==> src/rtl/pll_reset_sequencer_if.sv <==
// ---------------------------------------------------------------------------
// pll_reset_sequencer_if
//
// Groups the PLL-facing and domain-facing signals of the PLL reset
// sequencer so they can be passed around as one bundle.
//
// Signals:
//   pll_locked     PLL lock flag (asynchronous to inclk0)
//   force_restart  single-cycle request to restart the bring-up sequence
//   pll_areset     reset to the PLL, active high
//   rst_c0         active-high reset for the c0 (50 MHz system) domain
//   rst_c1         active-high reset for the c1 (25 MHz VGA) domain
//   ready          both domains released and the PLL is locked
//   fault          lock attempts exhausted; sequence parked
//   retry_count    timed-out lock attempts since rst/force_restart (sat. 3)
//
// Modports:
//   master  the sequencer: consumes lock/restart, drives resets and status
//   slave   the PLL/system side: drives lock/restart, observes the rest
// ---------------------------------------------------------------------------
interface pll_reset_sequencer_if;
   logic       pll_locked;
   logic       force_restart;
   logic       pll_areset;
   logic       rst_c0;
   logic       rst_c1;
   logic       ready;
   logic       fault;
   logic [1:0] retry_count;

   modport master (
      input  pll_locked,
      input  force_restart,
      output pll_areset,
      output rst_c0,
      output rst_c1,
      output ready,
      output fault,
      output retry_count
   );

   modport slave (
      output pll_locked,
      output force_restart,
      input  pll_areset,
      input  rst_c0,
      input  rst_c1,
      input  ready,
      input  fault,
      input  retry_count
   );
endinterface

==> src/rtl/pll_reset_sequencer.sv <==
// ---------------------------------------------------------------------------
// pll_reset_sequencer
//
// Startup and recovery controller for the system PLL (c0 = 50 MHz system,
// c1 = 25 MHz VGA). Pulses the PLL reset, waits for a qualified lock, then
// releases the c0 domain followed by the c1 domain. Loss of lock pulls both
// domains back into reset and restarts the PLL; a lock timeout retries the
// PLL reset, and after MAX_RETRIES timed-out retries a further timeout
// parks the sequencer in a fault state until rst or force_restart.
//
// Ports:
//   inclk0  free-running board clock; the only clock
//   rst     synchronous, active-high reset
//   bus     pll_reset_sequencer_if.master (lock/restart in, resets/status out)
//
// Parameters:
//   RESET_CYCLES         width of the pll_areset pulse
//   LOCK_STABLE_CYCLES   qualified-lock time before the c0 release
//   LOCK_TIMEOUT_CYCLES  cycles spent waiting for lock per attempt
//   DOMAIN_GAP_CYCLES    delay from rst_c0 release to rst_c1 release
//   MAX_RETRIES          timed-out attempts tolerated before fault (0..3)
// ---------------------------------------------------------------------------
module pll_reset_sequencer #(
   parameter int RESET_CYCLES        = 16,
   parameter int LOCK_STABLE_CYCLES  = 1024,
   parameter int LOCK_TIMEOUT_CYCLES = 65536,
   parameter int DOMAIN_GAP_CYCLES   = 8,
   parameter int MAX_RETRIES         = 3
) (
   input logic                   inclk0,
   input logic                   rst,
   pll_reset_sequencer_if.master bus
);

   // One shared counter, wide enough for the longest interval.
   localparam int MAX_AB     = (RESET_CYCLES > LOCK_STABLE_CYCLES) ? RESET_CYCLES : LOCK_STABLE_CYCLES;
   localparam int MAX_CD     = (LOCK_TIMEOUT_CYCLES > DOMAIN_GAP_CYCLES) ? LOCK_TIMEOUT_CYCLES : DOMAIN_GAP_CYCLES;
   localparam int MAX_CYCLES = (MAX_AB > MAX_CD) ? MAX_AB : MAX_CD;
   localparam int CNT_W      = $clog2(MAX_CYCLES) + 1;

   // The counter starts at 0 on state entry, so an interval of N cycles
   // ends on the cycle where it reads N-1.
   localparam logic [CNT_W-1:0] RESET_LAST   = CNT_W'(RESET_CYCLES - 1);
   localparam logic [CNT_W-1:0] STABLE_LAST  = CNT_W'(LOCK_STABLE_CYCLES - 1);
   localparam logic [CNT_W-1:0] TIMEOUT_LAST = CNT_W'(LOCK_TIMEOUT_CYCLES - 1);
   localparam logic [CNT_W-1:0] GAP_LAST     = CNT_W'(DOMAIN_GAP_CYCLES - 1);

   // retry_count is only 2 bits wide, so the limit is clamped to 3.
   localparam logic [1:0] RETRY_LIMIT = 2'((MAX_RETRIES > 3) ? 3 : MAX_RETRIES);

   typedef enum logic [2:0] {
      ST_PLL_RST,
      ST_WAIT_LOCK,
      ST_STABLE,
      ST_REL_C0,
      ST_RUN,
      ST_FAULT
   } state_t;

   typedef struct packed {
      logic pll_areset;
      logic rst_c0;
      logic rst_c1;
      logic ready;
      logic fault;
   } outs_t;

   state_t           state;
   state_t           state_next;
   logic [CNT_W-1:0] cnt;
   logic [CNT_W-1:0] cnt_next;
   logic [1:0]       retry_next;
   outs_t            outs_next;
   logic             sync_meta;
   logic             locked_s;

   // -------------------------------------------------------------------------
   // pll_locked synchroniser. Cleared by rst so a fresh sequence never acts
   // on a lock sample taken before the reset.
   // -------------------------------------------------------------------------
   // NOTE: clocked blocks use non-blocking assignments only, so every flop
   // samples the pre-edge value of its source regardless of statement order.
   always_ff @(posedge inclk0) begin
      if (rst) begin
         sync_meta <= 1'b0;
         locked_s  <= 1'b0;
      end else begin
         sync_meta <= bus.pll_locked;
         locked_s  <= sync_meta;
      end
   end

   // -------------------------------------------------------------------------
   // Next-state, retry and counter logic.
   // Priority: force_restart > loss of lock > counter/timeout transitions
   // (rst is handled in the register process and beats all of them).
   // -------------------------------------------------------------------------
   // NOTE: every signal written here gets a default before any branch, so no
   // path leaves it unassigned and no latch is inferred.
   always_comb begin
      state_next = state;
      retry_next = bus.retry_count;
      cnt_next   = cnt;

      if (bus.force_restart) begin
         state_next = ST_PLL_RST;
         retry_next = 2'd0;
      end else if (!locked_s && (state == ST_REL_C0 || state == ST_RUN)) begin
         // Domains go back into reset together; no partial release.
         state_next = ST_PLL_RST;
      end else begin
         unique case (state)
            ST_PLL_RST: begin
               if (cnt == RESET_LAST) state_next = ST_WAIT_LOCK;
            end
            ST_WAIT_LOCK: begin
               if (locked_s) begin
                  state_next = ST_STABLE;
               end else if (cnt == TIMEOUT_LAST) begin
                  if (bus.retry_count == RETRY_LIMIT) begin
                     state_next = ST_FAULT;
                  end else begin
                     state_next = ST_PLL_RST;
                     if (bus.retry_count != 2'd3) retry_next = bus.retry_count + 2'd1;
                  end
               end
            end
            ST_STABLE: begin
               // Any dropout restarts the wait with a fresh timeout.
               if (!locked_s)                state_next = ST_WAIT_LOCK;
               else if (cnt == STABLE_LAST)  state_next = ST_REL_C0;
            end
            ST_REL_C0: begin
               if (cnt == GAP_LAST) state_next = ST_RUN;
            end
            ST_RUN:   state_next = ST_RUN;
            ST_FAULT: state_next = ST_FAULT;
            default:  state_next = ST_PLL_RST;
         endcase
      end

      // Counter clears on every state entry (force_restart re-enters
      // PLL_RST even from PLL_RST) and idles in the terminal states.
      if (bus.force_restart || state_next != state) begin
         cnt_next = '0;
      end else if (state == ST_RUN || state == ST_FAULT) begin
         cnt_next = cnt;
      end else begin
         cnt_next = cnt + 1'b1;
      end
   end

   // -------------------------------------------------------------------------
   // Output decode from the next state, so the registered outputs line up
   // with the state they describe.
   // -------------------------------------------------------------------------
   always_comb begin
      outs_next = '{pll_areset: 1'b1, rst_c0: 1'b1, rst_c1: 1'b1, ready: 1'b0, fault: 1'b0};
      case (state_next)
         ST_WAIT_LOCK, ST_STABLE: begin
            outs_next.pll_areset = 1'b0;
         end
         ST_REL_C0: begin
            outs_next.pll_areset = 1'b0;
            outs_next.rst_c0     = 1'b0;
         end
         ST_RUN: begin
            outs_next.pll_areset = 1'b0;
            outs_next.rst_c0     = 1'b0;
            outs_next.rst_c1     = 1'b0;
            outs_next.ready      = 1'b1;
         end
         ST_FAULT: begin
            outs_next.fault = 1'b1;
         end
         default: begin
         end
      endcase
   end

   // -------------------------------------------------------------------------
   // State, counter and registered outputs.
   // -------------------------------------------------------------------------
   always_ff @(posedge inclk0) begin
      if (rst) begin
         state           <= ST_PLL_RST;
         cnt             <= '0;
         bus.retry_count <= 2'd0;
         bus.pll_areset  <= 1'b1;
         bus.rst_c0      <= 1'b1;
         bus.rst_c1      <= 1'b1;
         bus.ready       <= 1'b0;
         bus.fault       <= 1'b0;
      end else begin
         state           <= state_next;
         cnt             <= cnt_next;
         bus.retry_count <= retry_next;
         bus.pll_areset  <= outs_next.pll_areset;
         bus.rst_c0      <= outs_next.rst_c0;
         bus.rst_c1      <= outs_next.rst_c1;
         bus.ready       <= outs_next.ready;
         bus.fault       <= outs_next.fault;
      end
   end

endmodule
==> src/flat_wrapper.sv <==
// flat-port wrapper written by rule: the top's interface ports become plain ports
module pll_reset_sequencer_flat 
#(
   parameter int RESET_CYCLES        = 16,
   parameter int LOCK_STABLE_CYCLES  = 1024,
   parameter int LOCK_TIMEOUT_CYCLES = 65536,
   parameter int DOMAIN_GAP_CYCLES   = 8,
   parameter int MAX_RETRIES         = 3
)
  (inclk0, rst, bus_pll_locked, bus_force_restart, bus_pll_areset, bus_rst_c0, bus_rst_c1, bus_ready, bus_fault, bus_retry_count);
  pll_reset_sequencer_if bus_i ();
  input logic inclk0;
  input logic rst;
  input wire logic [$bits(bus_i.pll_locked)-1:0] bus_pll_locked;
  input wire logic [$bits(bus_i.force_restart)-1:0] bus_force_restart;
  output wire logic [$bits(bus_i.pll_areset)-1:0] bus_pll_areset;
  output wire logic [$bits(bus_i.rst_c0)-1:0] bus_rst_c0;
  output wire logic [$bits(bus_i.rst_c1)-1:0] bus_rst_c1;
  output wire logic [$bits(bus_i.ready)-1:0] bus_ready;
  output wire logic [$bits(bus_i.fault)-1:0] bus_fault;
  output wire logic [$bits(bus_i.retry_count)-1:0] bus_retry_count;
  assign bus_i.pll_locked = bus_pll_locked;
  assign bus_i.force_restart = bus_force_restart;
  assign bus_pll_areset = bus_i.pll_areset;
  assign bus_rst_c0 = bus_i.rst_c0;
  assign bus_rst_c1 = bus_i.rst_c1;
  assign bus_ready = bus_i.ready;
  assign bus_fault = bus_i.fault;
  assign bus_retry_count = bus_i.retry_count;
  pll_reset_sequencer #(.RESET_CYCLES(RESET_CYCLES), .LOCK_STABLE_CYCLES(LOCK_STABLE_CYCLES), .LOCK_TIMEOUT_CYCLES(LOCK_TIMEOUT_CYCLES), .DOMAIN_GAP_CYCLES(DOMAIN_GAP_CYCLES), .MAX_RETRIES(MAX_RETRIES)) u_core (.inclk0(inclk0), .rst(rst), .bus(bus_i));
endmodule
==> config.mk <==
export PLATFORM = asap7
export DESIGN_NAME = pll_reset_sequencer_flat
export DESIGN_NICKNAME = d
export VERILOG_FILES = /design/src/rtl/pll_reset_sequencer_if.sv /design/src/rtl/pll_reset_sequencer.sv /design/src/flat_wrapper.sv
export SDC_FILE = /design/constraint.sdc
export NUM_CORES = 1
export LEC_CHECK = 0
export ABC_AREA = 1
export BUFFER_PORTS_ARGS = -buffer_cell BUFx2_ASAP7_75t_R
export CAP_MARGIN = 5
export CORE_AREA = 1 1 9.7 12
export CORNER = WC
export CTS_CLUSTER_SIZE = 40
export DETAILED_ROUTE_END_ITERATION = 16
export DIE_AREA = 0 0 10.7 13
export GPL_ROUTABILITY_DRIVEN = 0
export GPL_TIMING_DRIVEN = 1
export PLACE_DENSITY_LB_ADDON = 0.2
export SLEW_MARGIN = 20
export SYNTH_ARGS = -nofsm -noshare
export SYNTH_HDL_FRONTEND = slang
export SYNTH_SLANG_ARGS = --single-unit
==> constraint.sdc <==
# times in ps, capacitances in fF
create_clock -name inclk0 -period 650 [get_ports inclk0]
set_input_delay 32.5 -clock inclk0 [delete_from_list [all_inputs] [get_ports inclk0]]
set_output_delay 32.5 -clock inclk0 [all_outputs]
set_load 5 [all_outputs]
Yosys cells after proc, flatten, opt, wreduce, memory -nomap -nowiden
Cells that the tools add are included.
Operators by class
  $add $sub $neg: 2
  eq/ne operators: 17
  muxes and demuxes: 14
  bitwise logic cells: 3
  reductions and logical operators: 11
Operators with widths (number)
  $mux W3: 9
  $pmux W3 S6: 1
  $add A17 B1 Y17 const B: 1
  $eq A17 B10 Y1 const B: 1
  $eq A17 B16 Y1 const B: 1
  $eq A17 B3 Y1 const B: 1
  $eq A17 B4 Y1 const B: 1
  $eq A3 B2 Y1 const B: 4
  $eq A3 B3 Y1 const B: 4
  $eq A3 B1 Y1 const B: 2
  $reduce_and A6 Y1: 1
  $reduce_or A2 Y1: 3
  $reduce_or A4 Y1: 1
  $logic_not A3 Y1: 1
  $logic_or A1 B1 Y1: 3
  $mux W1: 3
  $ne A3 B3 Y1: 1
  $not A1 Y1: 3
  $add A2 B1 Y2 const B: 1
  $eq A2 B2 Y1 const B: 1
  $mux W2: 1
  $ne A2 B2 Y1 const B: 1
  $logic_and A1 B1 Y1: 1
  $logic_not A1 Y1: 1
Word-level totals
  flip-flop bits (word level): 29
  input bits: 4
  output and inout port bits: 7
  word-level logic and storage cells: 57

Logic depth before layout (Yosys ltp)
Gate-level depths: netlist (run 1).
  word-level depth: 10
  depth in mapped cells: 14

Worst setup path after synthesis (run 1)
Ideal clock, no wire load.
  kind: reg-to-reg
  from: register u_core.cnt[5]
  to: register u_core.cnt[0]
  library setup time: 30.0 ps
  arrival time: 464.7 ps
  path slack: 155.3 ps
  stages on the path, launching flop included: 11
  buffers on the path: 1
  period minus slack after synthesis: 494.7 ps
  cells stage by stage: DFFHQNx1 -> NOR2x2 -> NAND2x2 -> NOR2x2 -> NAND2x2 -> NOR3x1 -> OAI21x1 -> AOI21x1 -> XOR2x2 -> BUFx12f -> NOR3x2
Between the ends
  word-level cells in the longest chain between the ends: 9
  elaborated cells on any way between the ends: 16
  classes of those cells: eq/ne (5); mux (9); reduce/logical (2)
Ends and longest elaborated chain
  start: declaration: RTL line pll_reset_sequencer.sv:70  | logic [CNT_W-1:0] cnt;
  start signal: assignment: RTL line pll_reset_sequencer.sv:196  | cnt <= cnt_next;
  $eq A17 B10 Y1 / $eq A17 B16 Y1 (equally long branches): RTL line pll_reset_sequencer.sv:131, pll_reset_sequencer.sv:119
  $mux W3 (on tied branches): RTL line pll_reset_sequencer.sv:131, pll_reset_sequencer.sv:119
  $mux W3 (on tied branches): RTL line pll_reset_sequencer.sv:130, pll_reset_sequencer.sv:117
  $pmux W3 S6 *: RTL line pll_reset_sequencer.sv:112  | unique case (state)
  $mux W3 *: RTL line pll_reset_sequencer.sv:108  | end else if (!locked_s && (state == ST_REL_C0 || state == ST_RUN)) begin
  $mux W3 *: RTL line pll_reset_sequencer.sv:105  | if (bus.force_restart) begin
  $ne A3 B3 Y1 *: RTL line pll_reset_sequencer.sv:144  | if (bus.force_restart || state_next != state) begin
  $logic_or A1 B1 Y1 *: RTL line pll_reset_sequencer.sv:144
  $reduce_or A2 Y1 (no source line) *
Mark *: on every way between the ends. The rest lies on a longest branch, timed or not.
A chain may end at the register's enable or synchronous reset.

Final worst setup path (run 1)
  from: register u_core.state[2]
  to: register u_core.cnt[16]
Between the ends
  word-level cells in the longest chain between the ends: 8
  elaborated cells on any way between the ends: 21
  classes of those cells: eq/ne (6); mux (9); reduce/logical (6)
Ends and longest elaborated chain
  start: declaration: RTL line pll_reset_sequencer.sv:68  | state_t state;
  start signal: assignment: RTL line pll_reset_sequencer.sv:195  | state <= state_next;
  $mux W3 (tied with other cells): RTL line pll_reset_sequencer.sv:131  | else if (cnt == STABLE_LAST) state_next = ST_REL_C0;
  $mux W3 (tied with other cells): RTL line pll_reset_sequencer.sv:130  | if (!locked_s) state_next = ST_WAIT_LOCK;
  $pmux W3 S6 / $logic_and A1 B1 Y1 (equally long branches): RTL line pll_reset_sequencer.sv:112, pll_reset_sequencer.sv:108
  $mux W3: RTL line pll_reset_sequencer.sv:108
  $mux W3: RTL line pll_reset_sequencer.sv:105
  $ne A3 B3 Y1: RTL line pll_reset_sequencer.sv:144
  $logic_or A1 B1 Y1: RTL line pll_reset_sequencer.sv:144
  $reduce_or A2 Y1 (no source line)
Several ways; a longest one is shown, not always the timed one.

==> flow_summary.yaml, run 1 <==
synth:
  syn-num-nets: 215
  postSynthAreaPerCell_sq_um: 0.139
  yosys.cell_count.top_type: "DFFHQNx1_ASAP7_75t_R"
  synth.lib_cells_used.distinct: 29
  synth_cells: 211
  yosysWarningCount: 1
  ys_async_sr_fraction_pct: 0
  ys_seq_elements: 29
  synth_seq_area_share_pct: 28.9
  synth.cells.most_frequent: "DFFHQNx1_ASAP7_75t_R, INVx1_ASAP7_75t_R, NAND2x1_ASAP7_75t_R"
  main_area_contributors_after_synthesis: "DFFHQNx1_ASAP7_75t_R, NOR3x2_ASAP7_75t_R, NAND2x1_ASAP7_75t_R, NOR2x1_ASAP7_75t_R, NOR3x1_ASAP7_75t_R"
  synthesis.area_sq_um: 29.3
  synth_area_leader_cell: "DFFHQNx1_ASAP7_75t_R"
  synth.top_cell.area_share_pct: 28.9
  postSynth.topFlopCell: "DFFHQNx1_ASAP7_75t_R"
place:
  hpwl_after_detailed_placement_um: 338
  placement.io_buffers: 10
  dpl_worst_slack_ps: 75.6
timing:
  timing.fmax_ghz: 1.75
  final_max_slew_viol_count: 0
  setup_violations: 0
  rsz0062_at_grt: "false"
  slew_headroom_pct: 35.2
  clock_skew_ps: 4.31
  post-route-min-period_ps: 573
  fin_crit_sh_pct: 88.1
  final.setup.tns_ps: 0
  setup_slack_ps: 77.2
  worst-slew-pin-transition_ps: 207
  report.final.hold_viol_count: 0
finish:
  fillerInstances: 455
  nNetsFinal: 234
  layout-drive-gt1-share_pct: 39.4
  areaGrowthSynthToFinish_pct: 12.7
  diodes: 0
global_routing:
  grt_pass1_vias: 1550
  grt_pass1_wl_um: 704
  globalRoute.totalOverflow: 0
  grtUsageTotal_pct: 4.12
  largest_net_degree_at_the_start_of_global_routing: 10
worst_setup_path:
  cp.buffers_inverters: 3
  critical_path.top_delay_family: "simple AND/OR/NAND/NOR gates"
  cp.required_ps: 706
  cp.arrival_ps: 629
  setup.worst_path.start_class: "register"
  worst-path-max-fanout: 7
  critical_path_s_slowest_cell: "DFFHQNx1_ASAP7_75t_R"
  critical_path.cell_chain: "INVx2 -> NAND2x2 -> INVx2 -> NAND2x1 -> AO21x2 -> NAND2x2 -> AOI21x1 -> AND2x2 -> NOR2x1 -> OAI21x1 -> BUFx6f -> NOR3x2"
  crit_path_max_incr_delay_ps: 108
  end_kind: "register"
  critPathKind: "reg -> reg"
  critical_path_cell_count: 12
  ff2ff_path_depth: 12
clock_tree:
  cts-buffers-inserted: 5
  max-clock-path-buffers: 2
  cts_htree_levels: 2
  tritoncts_clock_tree: "built"
  clkLatencyLatePin_ps: 78
  cts_setup_buffers: 0
  worst_setup_hold_path_clk_slew_ps: 30
  cts-resized-gates: 0
  clock-root-buffer: "BUFx4_ASAP7_75t_R"
  numClockSinks: 29
  hold_buffers: 3
route:
  number_of_nets_with_antenna_violations_after_routing: 0
  detail_route.iter0.violations: 40
  wl_per_cell_um: 1.32
  drt_drc_violations_left: 0
  total_wire_length_after_detailed_routing_um: 409
  drt_first_pass_iters: 3
  route.vias.total: 1541
  route.detailed.vias_per_inst: 4.95
power_and_ir_drop:
  power.leakage_nw: 408
  pwr-share-clk_pct: 42.7
  power.switching_mw: 0.0173
  comb_power_share_pct: 5.5
  pwr-share-seq_pct: 51.8
  sw_frac_of_total_pct: 21.3
  internal-power_mw: 0.0636
  p_per_area_nw_per_um2: 2460
  worst_ir_drop_vdd_uv: 1090
worst_hold_path:
  hold_path_depth: 3
  min-delay-path-class: "in -> reg"
flow_run:
  max_cap_viol_count: 0
floorplan:
  die_h_um: 13
  fp-row-count: 40
  fp.coreArea_sq_um: 93.3
  die-area_sq_um: 139
  io_pins: 11
  chipWidth_um: 10.7
  floorplan.initialDensity_pct: 31.4
outcome:
  run_status: "finished clean"
[worst register-to-register path, delay by kind of cell, from the launching register on]
family / cells / stage delay, ps
AND/OR/NAND/NOR: 6 / 152
AO/OA/AOI/OAI: 3 / 145
flip-flops: 1 / 108
buffers and inverters: 3 / 147
[final cells by class]
cell class	count	area (sq um)	share of cell area [%]
inverter	29	1.36	4.11
multi-input combinational	146	18.3	55.4
clock buffer	8	0.948	2.87
timing repair buffer	19	1.62	4.90
tap	80	2.33	7.07
sequential	29	8.46	25.6
[per-stage QoR]
step / hold slack, ps / power, mW / util [%] / std cells / area [sq um]
3_5_place_dp: 62.5 / 0.0479 / 34.1 / 300 / 31.8
6_report: 9.20 / 0.0813 / 35.4 / 311 / 33.0
4_1_cts: 7.70 / 0.0822 / 35.4 / 311 / 33.0
2_1_floorplan: 25.3 / 0.0474 / - / 211 / 29.3
5_1_grt: 6.42 / 0.0839 / 35.4 / 311 / 33.0
3_3_place_gp: 62.7 / 0.0479 / 34.1 / 300 / 31.8
[power groups by stage]
stage | clock, mW | combinational (mW) | sequential, mW
after floorplan | 0 | 0.00381 | 0.0436
after global placement | 0 | 0.00431 | 0.0436
after detailed placement | 0 | 0.00431 | 0.0436
after CTS | 0.0356 | 0.00455 | 0.0421
after global routing | 0.0372 | 0.00472 | 0.0420
final | 0.0347 | 0.00449 | 0.0421
[state kept, by name (all words and copies together) (netlist names)]
signal / flops
u_core.bus.retry_count: 2
u_core.bus.fault: 1
u_core.bus.rst_c0: 1
u_core.cnt: 17
u_core.sync_meta: 1
u_core.bus.pll_areset: 1
u_core.bus.ready: 1
u_core.locked_s: 1
u_core.state: 3
u_core.bus.rst_c1: 1
[final timing paths]
kind / from / end / slack [ps]
setup reg to reg: u_core.state[2] / u_core.cnt[16] / 77
hold reg to reg: u_core.sync_meta / u_core.locked_s / 73
hold / removal: bus_pll_locked / u_core.sync_meta / 9
setup / recovery: u_core.state[2] / u_core.cnt[16] / 77
[cell usage in the layout (no fill, tap or decap)]
cell | Yosys | final
OR2x2_ASAP7_75t_R | 1 | 1
BUFx10_ASAP7_75t_R | 0 | 1
INVx2_ASAP7_75t_R | 4 | 4
BUFx2_ASAP7_75t_R | 1 | 15
NAND2x1_ASAP7_75t_R | 23 | 23
DFFHQNx1_ASAP7_75t_R | 29 | 29
OR3x1_ASAP7_75t_R | 2 | 2
XNOR2x2_ASAP7_75t_R | 6 | 6
BUFx6f_ASAP7_75t_R | 4 | 3
AOI21x1_ASAP7_75t_R | 8 | 8
NAND3x1_ASAP7_75t_R | 3 | 3
OAI21x1_ASAP7_75t_R | 7 | 7
NAND2x2_ASAP7_75t_R | 7 | 7
XOR2x2_ASAP7_75t_R | 8 | 8
OA21x2_ASAP7_75t_R | 2 | 2
NOR3x1_ASAP7_75t_R | 8 | 8
INVx3_ASAP7_75t_R | 1 | 1
BUFx4_ASAP7_75t_R | 0 | 5
AND3x1_ASAP7_75t_R | 7 | 7
AO21x1_ASAP7_75t_R | 6 | 6
AND4x2_ASAP7_75t_R | 2 | 2
BUFx4f_ASAP7_75t_R | 0 | 2
INVx1_ASAP7_75t_R | 24 | 24
AND2x2_ASAP7_75t_R | 12 | 12
AND2x4_ASAP7_75t_R | 1 | 1
NOR2x1_ASAP7_75t_R | 22 | 22
NOR3x2_ASAP7_75t_R | 10 | 10
BUFx3_ASAP7_75t_R | 0 | 1
AND3x4_ASAP7_75t_R | 1 | 1
AOI22x1_ASAP7_75t_R | 1 | 1
NOR2x2_ASAP7_75t_R | 8 | 8
AO21x2_ASAP7_75t_R | 1 | 1
[layer usage]
layer | routed length, um | track usage, % | vias to the layer above
M2 | 154 | 7.96 | 821
M7 | 0 | 0 | -
M5 | 13 | 1.76 | 0
M3 | 224 | 8.80 | 27
M6 | 0 | 0 | 0
M4 | 17 | 1.51 | 8
M1 | - | - | 685
[cells by family after synthesis]
logic type	share of synthesized area, %
buf+inv	8.67
xor+xnor	7.67
flops	28.9
compound gates	9.31
simple gates	45.5
(Power assumes the default switching activity.)
==> run 2: changes to the inputs <==
CORE_AREA = 3 3 11.7 14   (was 1 1 9.7 12)
DIE_AREA = 0 0 14.7 17   (was 0 0 10.7 13)
==> flow_summary.yaml, run 2 (synthesis gave the netlist of run 1 again) <==
finish:
  multi_input_area_sq_um: 18.3
  largest_reg_flops: 17
  layout_common_cells: "DFFHQNx1_ASAP7_75t_R, INVx1_ASAP7_75t_R, NAND2x1_ASAP7_75t_R, NOR2x1_ASAP7_75t_R, BUFx2_ASAP7_75t_R"
  areaGrowthSynthToFinish_pct: 10.6
  biggestRegsByFlops: "u_core.cnt: 17 flops, u_core.state: 3 flops, u_core.bus.retry_count: 2 flops"
  diodes: 0
  register_cell_area_after_layout_sq_um: 8.46
  register_ranked_first_by_flip_flop_count: "u_core.cnt"
  layout-drive-gt1-share_pct: 38.3
  fillerInstances: 433
  finalNonFillerCells: 305
  nNetsFinal: 230
  most_common_library_cell_in_the_layout_ignoring_fill_and_taps: "DFFHQNx1_ASAP7_75t_R"
worst_setup_path:
  cp-startpoint: "u_core.state[2]"
  critical_path.cell_chain: "INVx2 -> NAND2x2 -> INVx2 -> NAND2x1 -> AO21x2 -> NAND2x2 -> AOI21x1 -> AND2x2 -> NOR2x1 -> OAI21x1 -> BUFx6f -> NOR3x1"
  crit_path_max_incr_delay_ps: 113
  critical_path_s_slowest_cell: "DFFHQNx1_ASAP7_75t_R"
  r2r_start: "u_core.state[2]"
  end_kind: "register"
  reg2reg_to: "u_core.cnt[8]"
  critPathKind: "reg -> reg"
  ff2ff_path_depth: 12
  setup.worst_path.start_class: "register"
  crit_end: "u_core.cnt[8]"
  cp.required_ps: 718
  worst-r2r-setup-slack_ps: 110
  cp.arrival_ps: 609
  worst-path-max-fanout: 17
clock_tree:
  cts_htree_levels: 2
  tritoncts_clock_tree: "built"
  numClockSinks: 29
  cts_setup_buffers: 0
  cts-resized-gates: 0
  max-clock-path-buffers: 2
  worst_setup_hold_path_clk_slew_ps: 46
  clock-root-buffer: "BUFx2_ASAP7_75t_R"
  clkLatencyLatePin_ps: 75
  cts-buffers-inserted: 5
  hold_buffers: 3
power_and_ir_drop:
  internal-power_mw: 0.0585
  worst_ir_drop_vdd_uv: 924
  comb_power_share_pct: 5.6
  p_per_area_nw_per_um2: 2350
  pwr-share-clk_pct: 39.3
  power.switching_mw: 0.0171
  pwr-share-seq_pct: 55.1
  power.leakage_nw: 394
  total_power_mw: 0.0760
  sw_frac_of_total_pct: 22.5
floorplan:
  die_h_um: 17
  floorplan.initialDensity_pct: 32.2
  fp-row-count: 39
  chipWidth_um: 14.7
  fp.coreArea_sq_um: 91.0
  io_pins: 11
  die-area_sq_um: 250
timing:
  final.setup.tns_ps: 0
  slew_headroom_pct: 58.6
  rsz0062_at_grt: "false"
  fin_crit_sh_pct: 83.2
  post-route-min-period_ps: 540
  timing.fmax_ghz: 1.85
  worst-slew-pin-transition_ps: 133
  setup_violations: 0
  final_max_slew_viol_count: 0
  clock_skew_ps: 7.53
  report.final.hold_viol_count: 0
route:
  drt_first_pass_iters: 3
  number_of_nets_with_antenna_violations_after_routing: 0
  route.detailed.vias_per_inst: 4.89
  wirelength_m2_um: 181
  total_wire_length_after_detailed_routing_um: 415
  top_signal_layer_used: "M5"
  route.vias.total: 1490
  wl_m3_um: 206
  drt_drc_violations_left: 0
  wl_per_cell_um: 1.36
  detailroute.wirelength.m4_um: 16
  detail_route.iter0.violations: 16
global_routing:
  grt_pass1_vias: 1499
  grtUsageTotal_pct: 2.19
  largest_net_degree_at_the_start_of_global_routing: 18
  globalRoute.totalOverflow: 0
  grt_pass1_wl_um: 705
place:
  placement.io_buffers: 10
  placed_cells: 294
  hpwl_after_detailed_placement_um: 329
flow_run:
  max_cap_viol_count: 0
outcome:
  run_status: "finished clean"
worst_hold_path:
  min-delay-path-class: "in -> reg"
==> run 2: cell count changes in the layout (fill, tap and decap cells not counted) <==
cell	previous run	this run
BUFx6f_ASAP7_75t_R	3	1
BUFx3_ASAP7_75t_R	1	0
BUFx5_ASAP7_75t_R	0	1
BUFx2_ASAP7_75t_R	15	18
BUFx4_ASAP7_75t_R	5	0
==> run 2: cell type report <==
type,count,area share [%]
Timing Repair Buffer,15,3.74
Sequential cell,29,26.1
Tap cell,78,7.02
Multi-Input combinational cell,146,56.5
Clock buffer,8,2.48
Inverter,29,4.19
==> run 2: power groups by stage <==
stage	registers (mW)	logic (mW)	clock network [mW]
floorplan	0.0436	0.00381	0
global placement	0.0436	0.00406	0
detailed placement	0.0436	0.00406	0
CTS	0.0419	0.00430	0.0311
global route	0.0419	0.00448	0.0324
finish	0.0419	0.00423	0.0299
==> run 2: per-layer routing <==
layer	GRT usage [%]	up-vias
M1	-	678
M2	4.66	771
M3	4.43	30
M4	0.861	11
M5	0.660	0
M6	0	0
M7	0	-
==> run 2: how the worst min path moves through the flow <==
stage | slack [ps] | cells after the start | to | startpoint
6_report | 7 | 3 | u_core.sync_meta | bus_pll_locked
5_1_grt | 0.6 | 3 | u_core.sync_meta | bus_pll_locked
4_1_cts | 5 | 3 | u_core.sync_meta | bus_pll_locked
3_5_place_dp | 62 | 2 | u_core.locked_s | rst
3_3_place_gp | 63 | 2 | u_core.locked_s | rst
2_1_floorplan | 25 | 1 | u_core.locked_s | rst
==> run 2: stage by stage <==
stage / hold WS, ps / util (%) / area (sq um) / worst slack [ps]
2_1_floorplan: 25.3 / - / 29.3 / 155
3_3_place_gp: 63.2 / 34.5 / 31.4 / 123
3_5_place_dp: 61.8 / 34.5 / 31.4 / 122
4_1_cts: 5.23 / 35.6 / 32.4 / 111
5_1_grt: 0.615 / 35.6 / 32.4 / 75.9
6_report: 7.38 / 35.6 / 32.4 / 110
==> run 2: critical path, delay by kind of cell (launching register included) <==
| kind | cells | cell delay (ps) |
|---|---|---|
| flops | 1 | 113 |
| simple gates | 6 | 172 |
| compound gates | 3 | 98 |
| buf+inv | 3 | 132 |
==> run 3: changes to the inputs <==
ABC_AREA = 0   (was 1)
CORE_AREA = 3 3 10.7 12.8   (was 3 3 11.7 14)
DIE_AREA = 0 0 13.7 15.8   (was 0 0 14.7 17)
clock period = 458 ps   (was 650 ps; I/O delays follow)
==> flow_summary.yaml, run 3 <==
synth:
  synth_area_leader_cell: "DFFHQNx1_ASAP7_75t_R"
  synth.lib_cells_used.distinct: 30
  yosysWarningCount: 1
  synth_seq_area_share_pct: 37.2
  ys_async_sr_fraction_pct: 0
  ys_seq_elements: 29
  synth_cells: 169
  synth.top_cell.area_share_pct: 37.2
  postSynth.topFlopCell: "DFFHQNx1_ASAP7_75t_R"
  synthesis.area_sq_um: 22.7
  main_area_contributors_after_synthesis: "DFFHQNx1_ASAP7_75t_R, AND3x1_ASAP7_75t_R, XOR2x2_ASAP7_75t_R, AND2x2_ASAP7_75t_R, XNOR2x2_ASAP7_75t_R"
  syn-num-nets: 173
  yosys.cell_count.top_type: "DFFHQNx1_ASAP7_75t_R"
  synth.cells.most_frequent: "DFFHQNx1_ASAP7_75t_R, AND3x1_ASAP7_75t_R, INVx1_ASAP7_75t_R"
  postSynthAreaPerCell_sq_um: 0.135
floorplan:
  fp-row-count: 35
  chipWidth_um: 13.7
  floorplan.initialDensity_pct: 31.4
  die-area_sq_um: 216
  fp.coreArea_sq_um: 72.5
  die_h_um: 15.8
  io_pins: 11
clock_tree:
  worst_setup_hold_path_clk_slew_ps: 45
  tritoncts_clock_tree: "built"
  numClockSinks: 29
  cts_htree_levels: 2
  max-clock-path-buffers: 2
  clkLatencyLatePin_ps: 75
  cts-buffers-inserted: 5
  clock-root-buffer: "BUFx2_ASAP7_75t_R"
global_routing:
  grt_pass1_wl_um: 709
  grtUsageTotal_pct: 2.48
  globalRoute.totalOverflow: 0
  largest_net_degree_at_the_start_of_global_routing: 18
  grt_pass1_vias: 1667
place:
  placed_cells: 288
  hpwl_after_detailed_placement_um: 333
  placement.io_buffers: 10
finish:
  areaGrowthSynthToFinish_pct: 31.7
  finalNonFillerCells: 303
  layout_common_cells: "BUFx2_ASAP7_75t_R, DFFHQNx1_ASAP7_75t_R, AND3x1_ASAP7_75t_R, INVx1_ASAP7_75t_R, BUFx3_ASAP7_75t_R"
  layout-drive-gt1-share_pct: 51.5
  most_common_library_cell_in_the_layout_ignoring_fill_and_taps: "BUFx2_ASAP7_75t_R"
  register_ranked_first_by_flip_flop_count: "u_core.cnt"
  biggestRegsByFlops: "u_core.cnt: 17 flops, u_core.state: 3 flops, u_core.bus.retry_count: 2 flops"
  fillerInstances: 380
  fraction_of_the_core_area_covered_by_cells_at_the_end_of_the_flow_pct: 41.3
  nNetsFinal: 236
  diodes: 0
  largest_reg_flops: 17
worst_setup_path:
  end_kind: "register"
  cp.required_ps: 512
  critPathKind: "reg -> reg"
  critical_path.cell_chain: "OR5x2 -> OR3x1 -> OA21x2 -> OR4x1 -> AOI22x1 -> BUFx6f -> AND4x2"
  critical_path_s_slowest_cell: "DFFHQNx1_ASAP7_75t_R"
  crit_path_max_incr_delay_ps: 93
  worst-r2r-setup-slack_ps: -26
  worst-path-max-fanout: 9
  r2r_start: "u_core.cnt[12]"
  cp.arrival_ps: 538
  crit_end: "u_core.cnt[1]"
  ff2ff_path_depth: 7
  setup.worst_path.start_class: "register"
  reg2reg_to: "u_core.cnt[1]"
  cp-startpoint: "u_core.cnt[12]"
route:
  route.vias.total: 1670
  drt_drc_violations_left: 0
  wl_per_cell_um: 1.44
  route.detailed.vias_per_inst: 5.51
  number_of_nets_with_antenna_violations_after_routing: 0
  total_wire_length_after_detailed_routing_um: 437
  detail_route.iter0.violations: 33
  drt_first_pass_iters: 3
timing:
  worst-slew-pin-transition_ps: 98.3
  setup_violations: 19
  clock_skew_ps: 7.67
  final_max_slew_viol_count: 0
  post-route-min-period_ps: 484
  rsz0062_at_grt: "true"
  fin_crit_sh_pct: 106
  slew_headroom_pct: 69.3
  setup_slack_ps: -26.1
  report.final.hold_viol_count: 0
  timing.fmax_ghz: 2.07
power_and_ir_drop:
  power.leakage_nw: 434
  p_per_area_nw_per_um2: 3550
  worst_ir_drop_vdd_uv: 1150
  total_power_mw: 0.106
outcome:
  violations: "setup timing"
  run_status: "complete, but fails checks"
worst_hold_path:
  min-delay-path-class: "in -> reg"
flow_run:
  max_cap_viol_count: 0
==> run 3: metrics by stage <==
step | TNS [ps] | worst slack, ps | hold slack, ps | instance area, sq um
4_1_cts | -411 | -27.0 | 2.48 | 29.5
5_1_grt | -647 | -38.7 | 6.85 | 29.9
2_1_floorplan | -1439 | -91.0 | 15.7 | 22.9
6_report | -401 | -26.1 | 12.0 | 29.9
3_5_place_dp | -214 | -19.0 | 53.5 | 28.3
3_3_place_gp | -132 | -14.4 | 53.0 | 28.3
==> run 3: cells by family after synthesis <==
kind of cell	share of synthesized area (%)
AND/OR/NAND/NOR	30.2
AO/OA/AOI/OAI	15.3
flip-flops	37.2
buffers and inverters	8.14
XOR/XNOR	9.17
==> run 3: timing repair <==
action / CTS / global route
setup endpoints to repair: 20 / 23
setup buffers: 0 / 1
resized for setup: 1 / 7
pin swaps: 3 / 5
endpoints found under the hold margin: 4 / 1
hold buffers: 4 / 1
gates cloned: 1 / 0
==> run 3: layout make-up <==
class | instances | area (sq um) | area share, %
Multi-Input combinational cell | 113 | 12.7 | 42.4
Sequential cell | 29 | 8.46 | 28.2
Timing Repair Buffer | 66 | 5.21 | 17.4
Tap cell | 70 | 2.04 | 6.82
Clock buffer | 8 | 0.802 | 2.68
Inverter | 17 | 0.758 | 2.53
==> run 3: power breakdown <==
part | internal (mW) | switching, mW
combinational | 0.00225 | 0.00225
clock | 0.0220 | 0.0203
sequential | 0.0589 | 0.000305
==> run 3: worst min-delay path by stage <==
stage                      start                        end  slack, ps  cells past startpoint
3_5_place_dp                 rst            u_core.locked_s         53                      2
2_1_floorplan                rst            u_core.locked_s         16                      1
4_1_cts        bus_force_restart  u_core.bus.retry_count[1]          2                      3
5_1_grt                      rst            u_core.locked_s          7                      4
6_report                     rst           u_core.bus.ready         12                      4
3_3_place_gp                 rst            u_core.locked_s         53                      2
==> run 3: layer usage <==
| metal | global-route usage [%] | wire, um | part of all wire, % | up-vias |
|---|---|---|---|---|
| M3 | 5.44 | 230 | 53 | 42 |
| M2 | 4.80 | 181 | 41 | 901 |
| M5 | 0.725 | 7 | 1.6 | 0 |
| M6 | 0 | 0 | 0 | 0 |
| M1 | - | - | - | 718 |
| M4 | 0.964 | 17 | 3.9 | 9 |
| M7 | 0 | 0 | 0 | - |
==> run 3: critical path, delay by kind of cell (launching register included) <==
family | cells | cell delay [ps]
compound gates | 2 | 74
simple gates | 4 | 255
buf+inv | 1 | 40
flops | 1 | 93
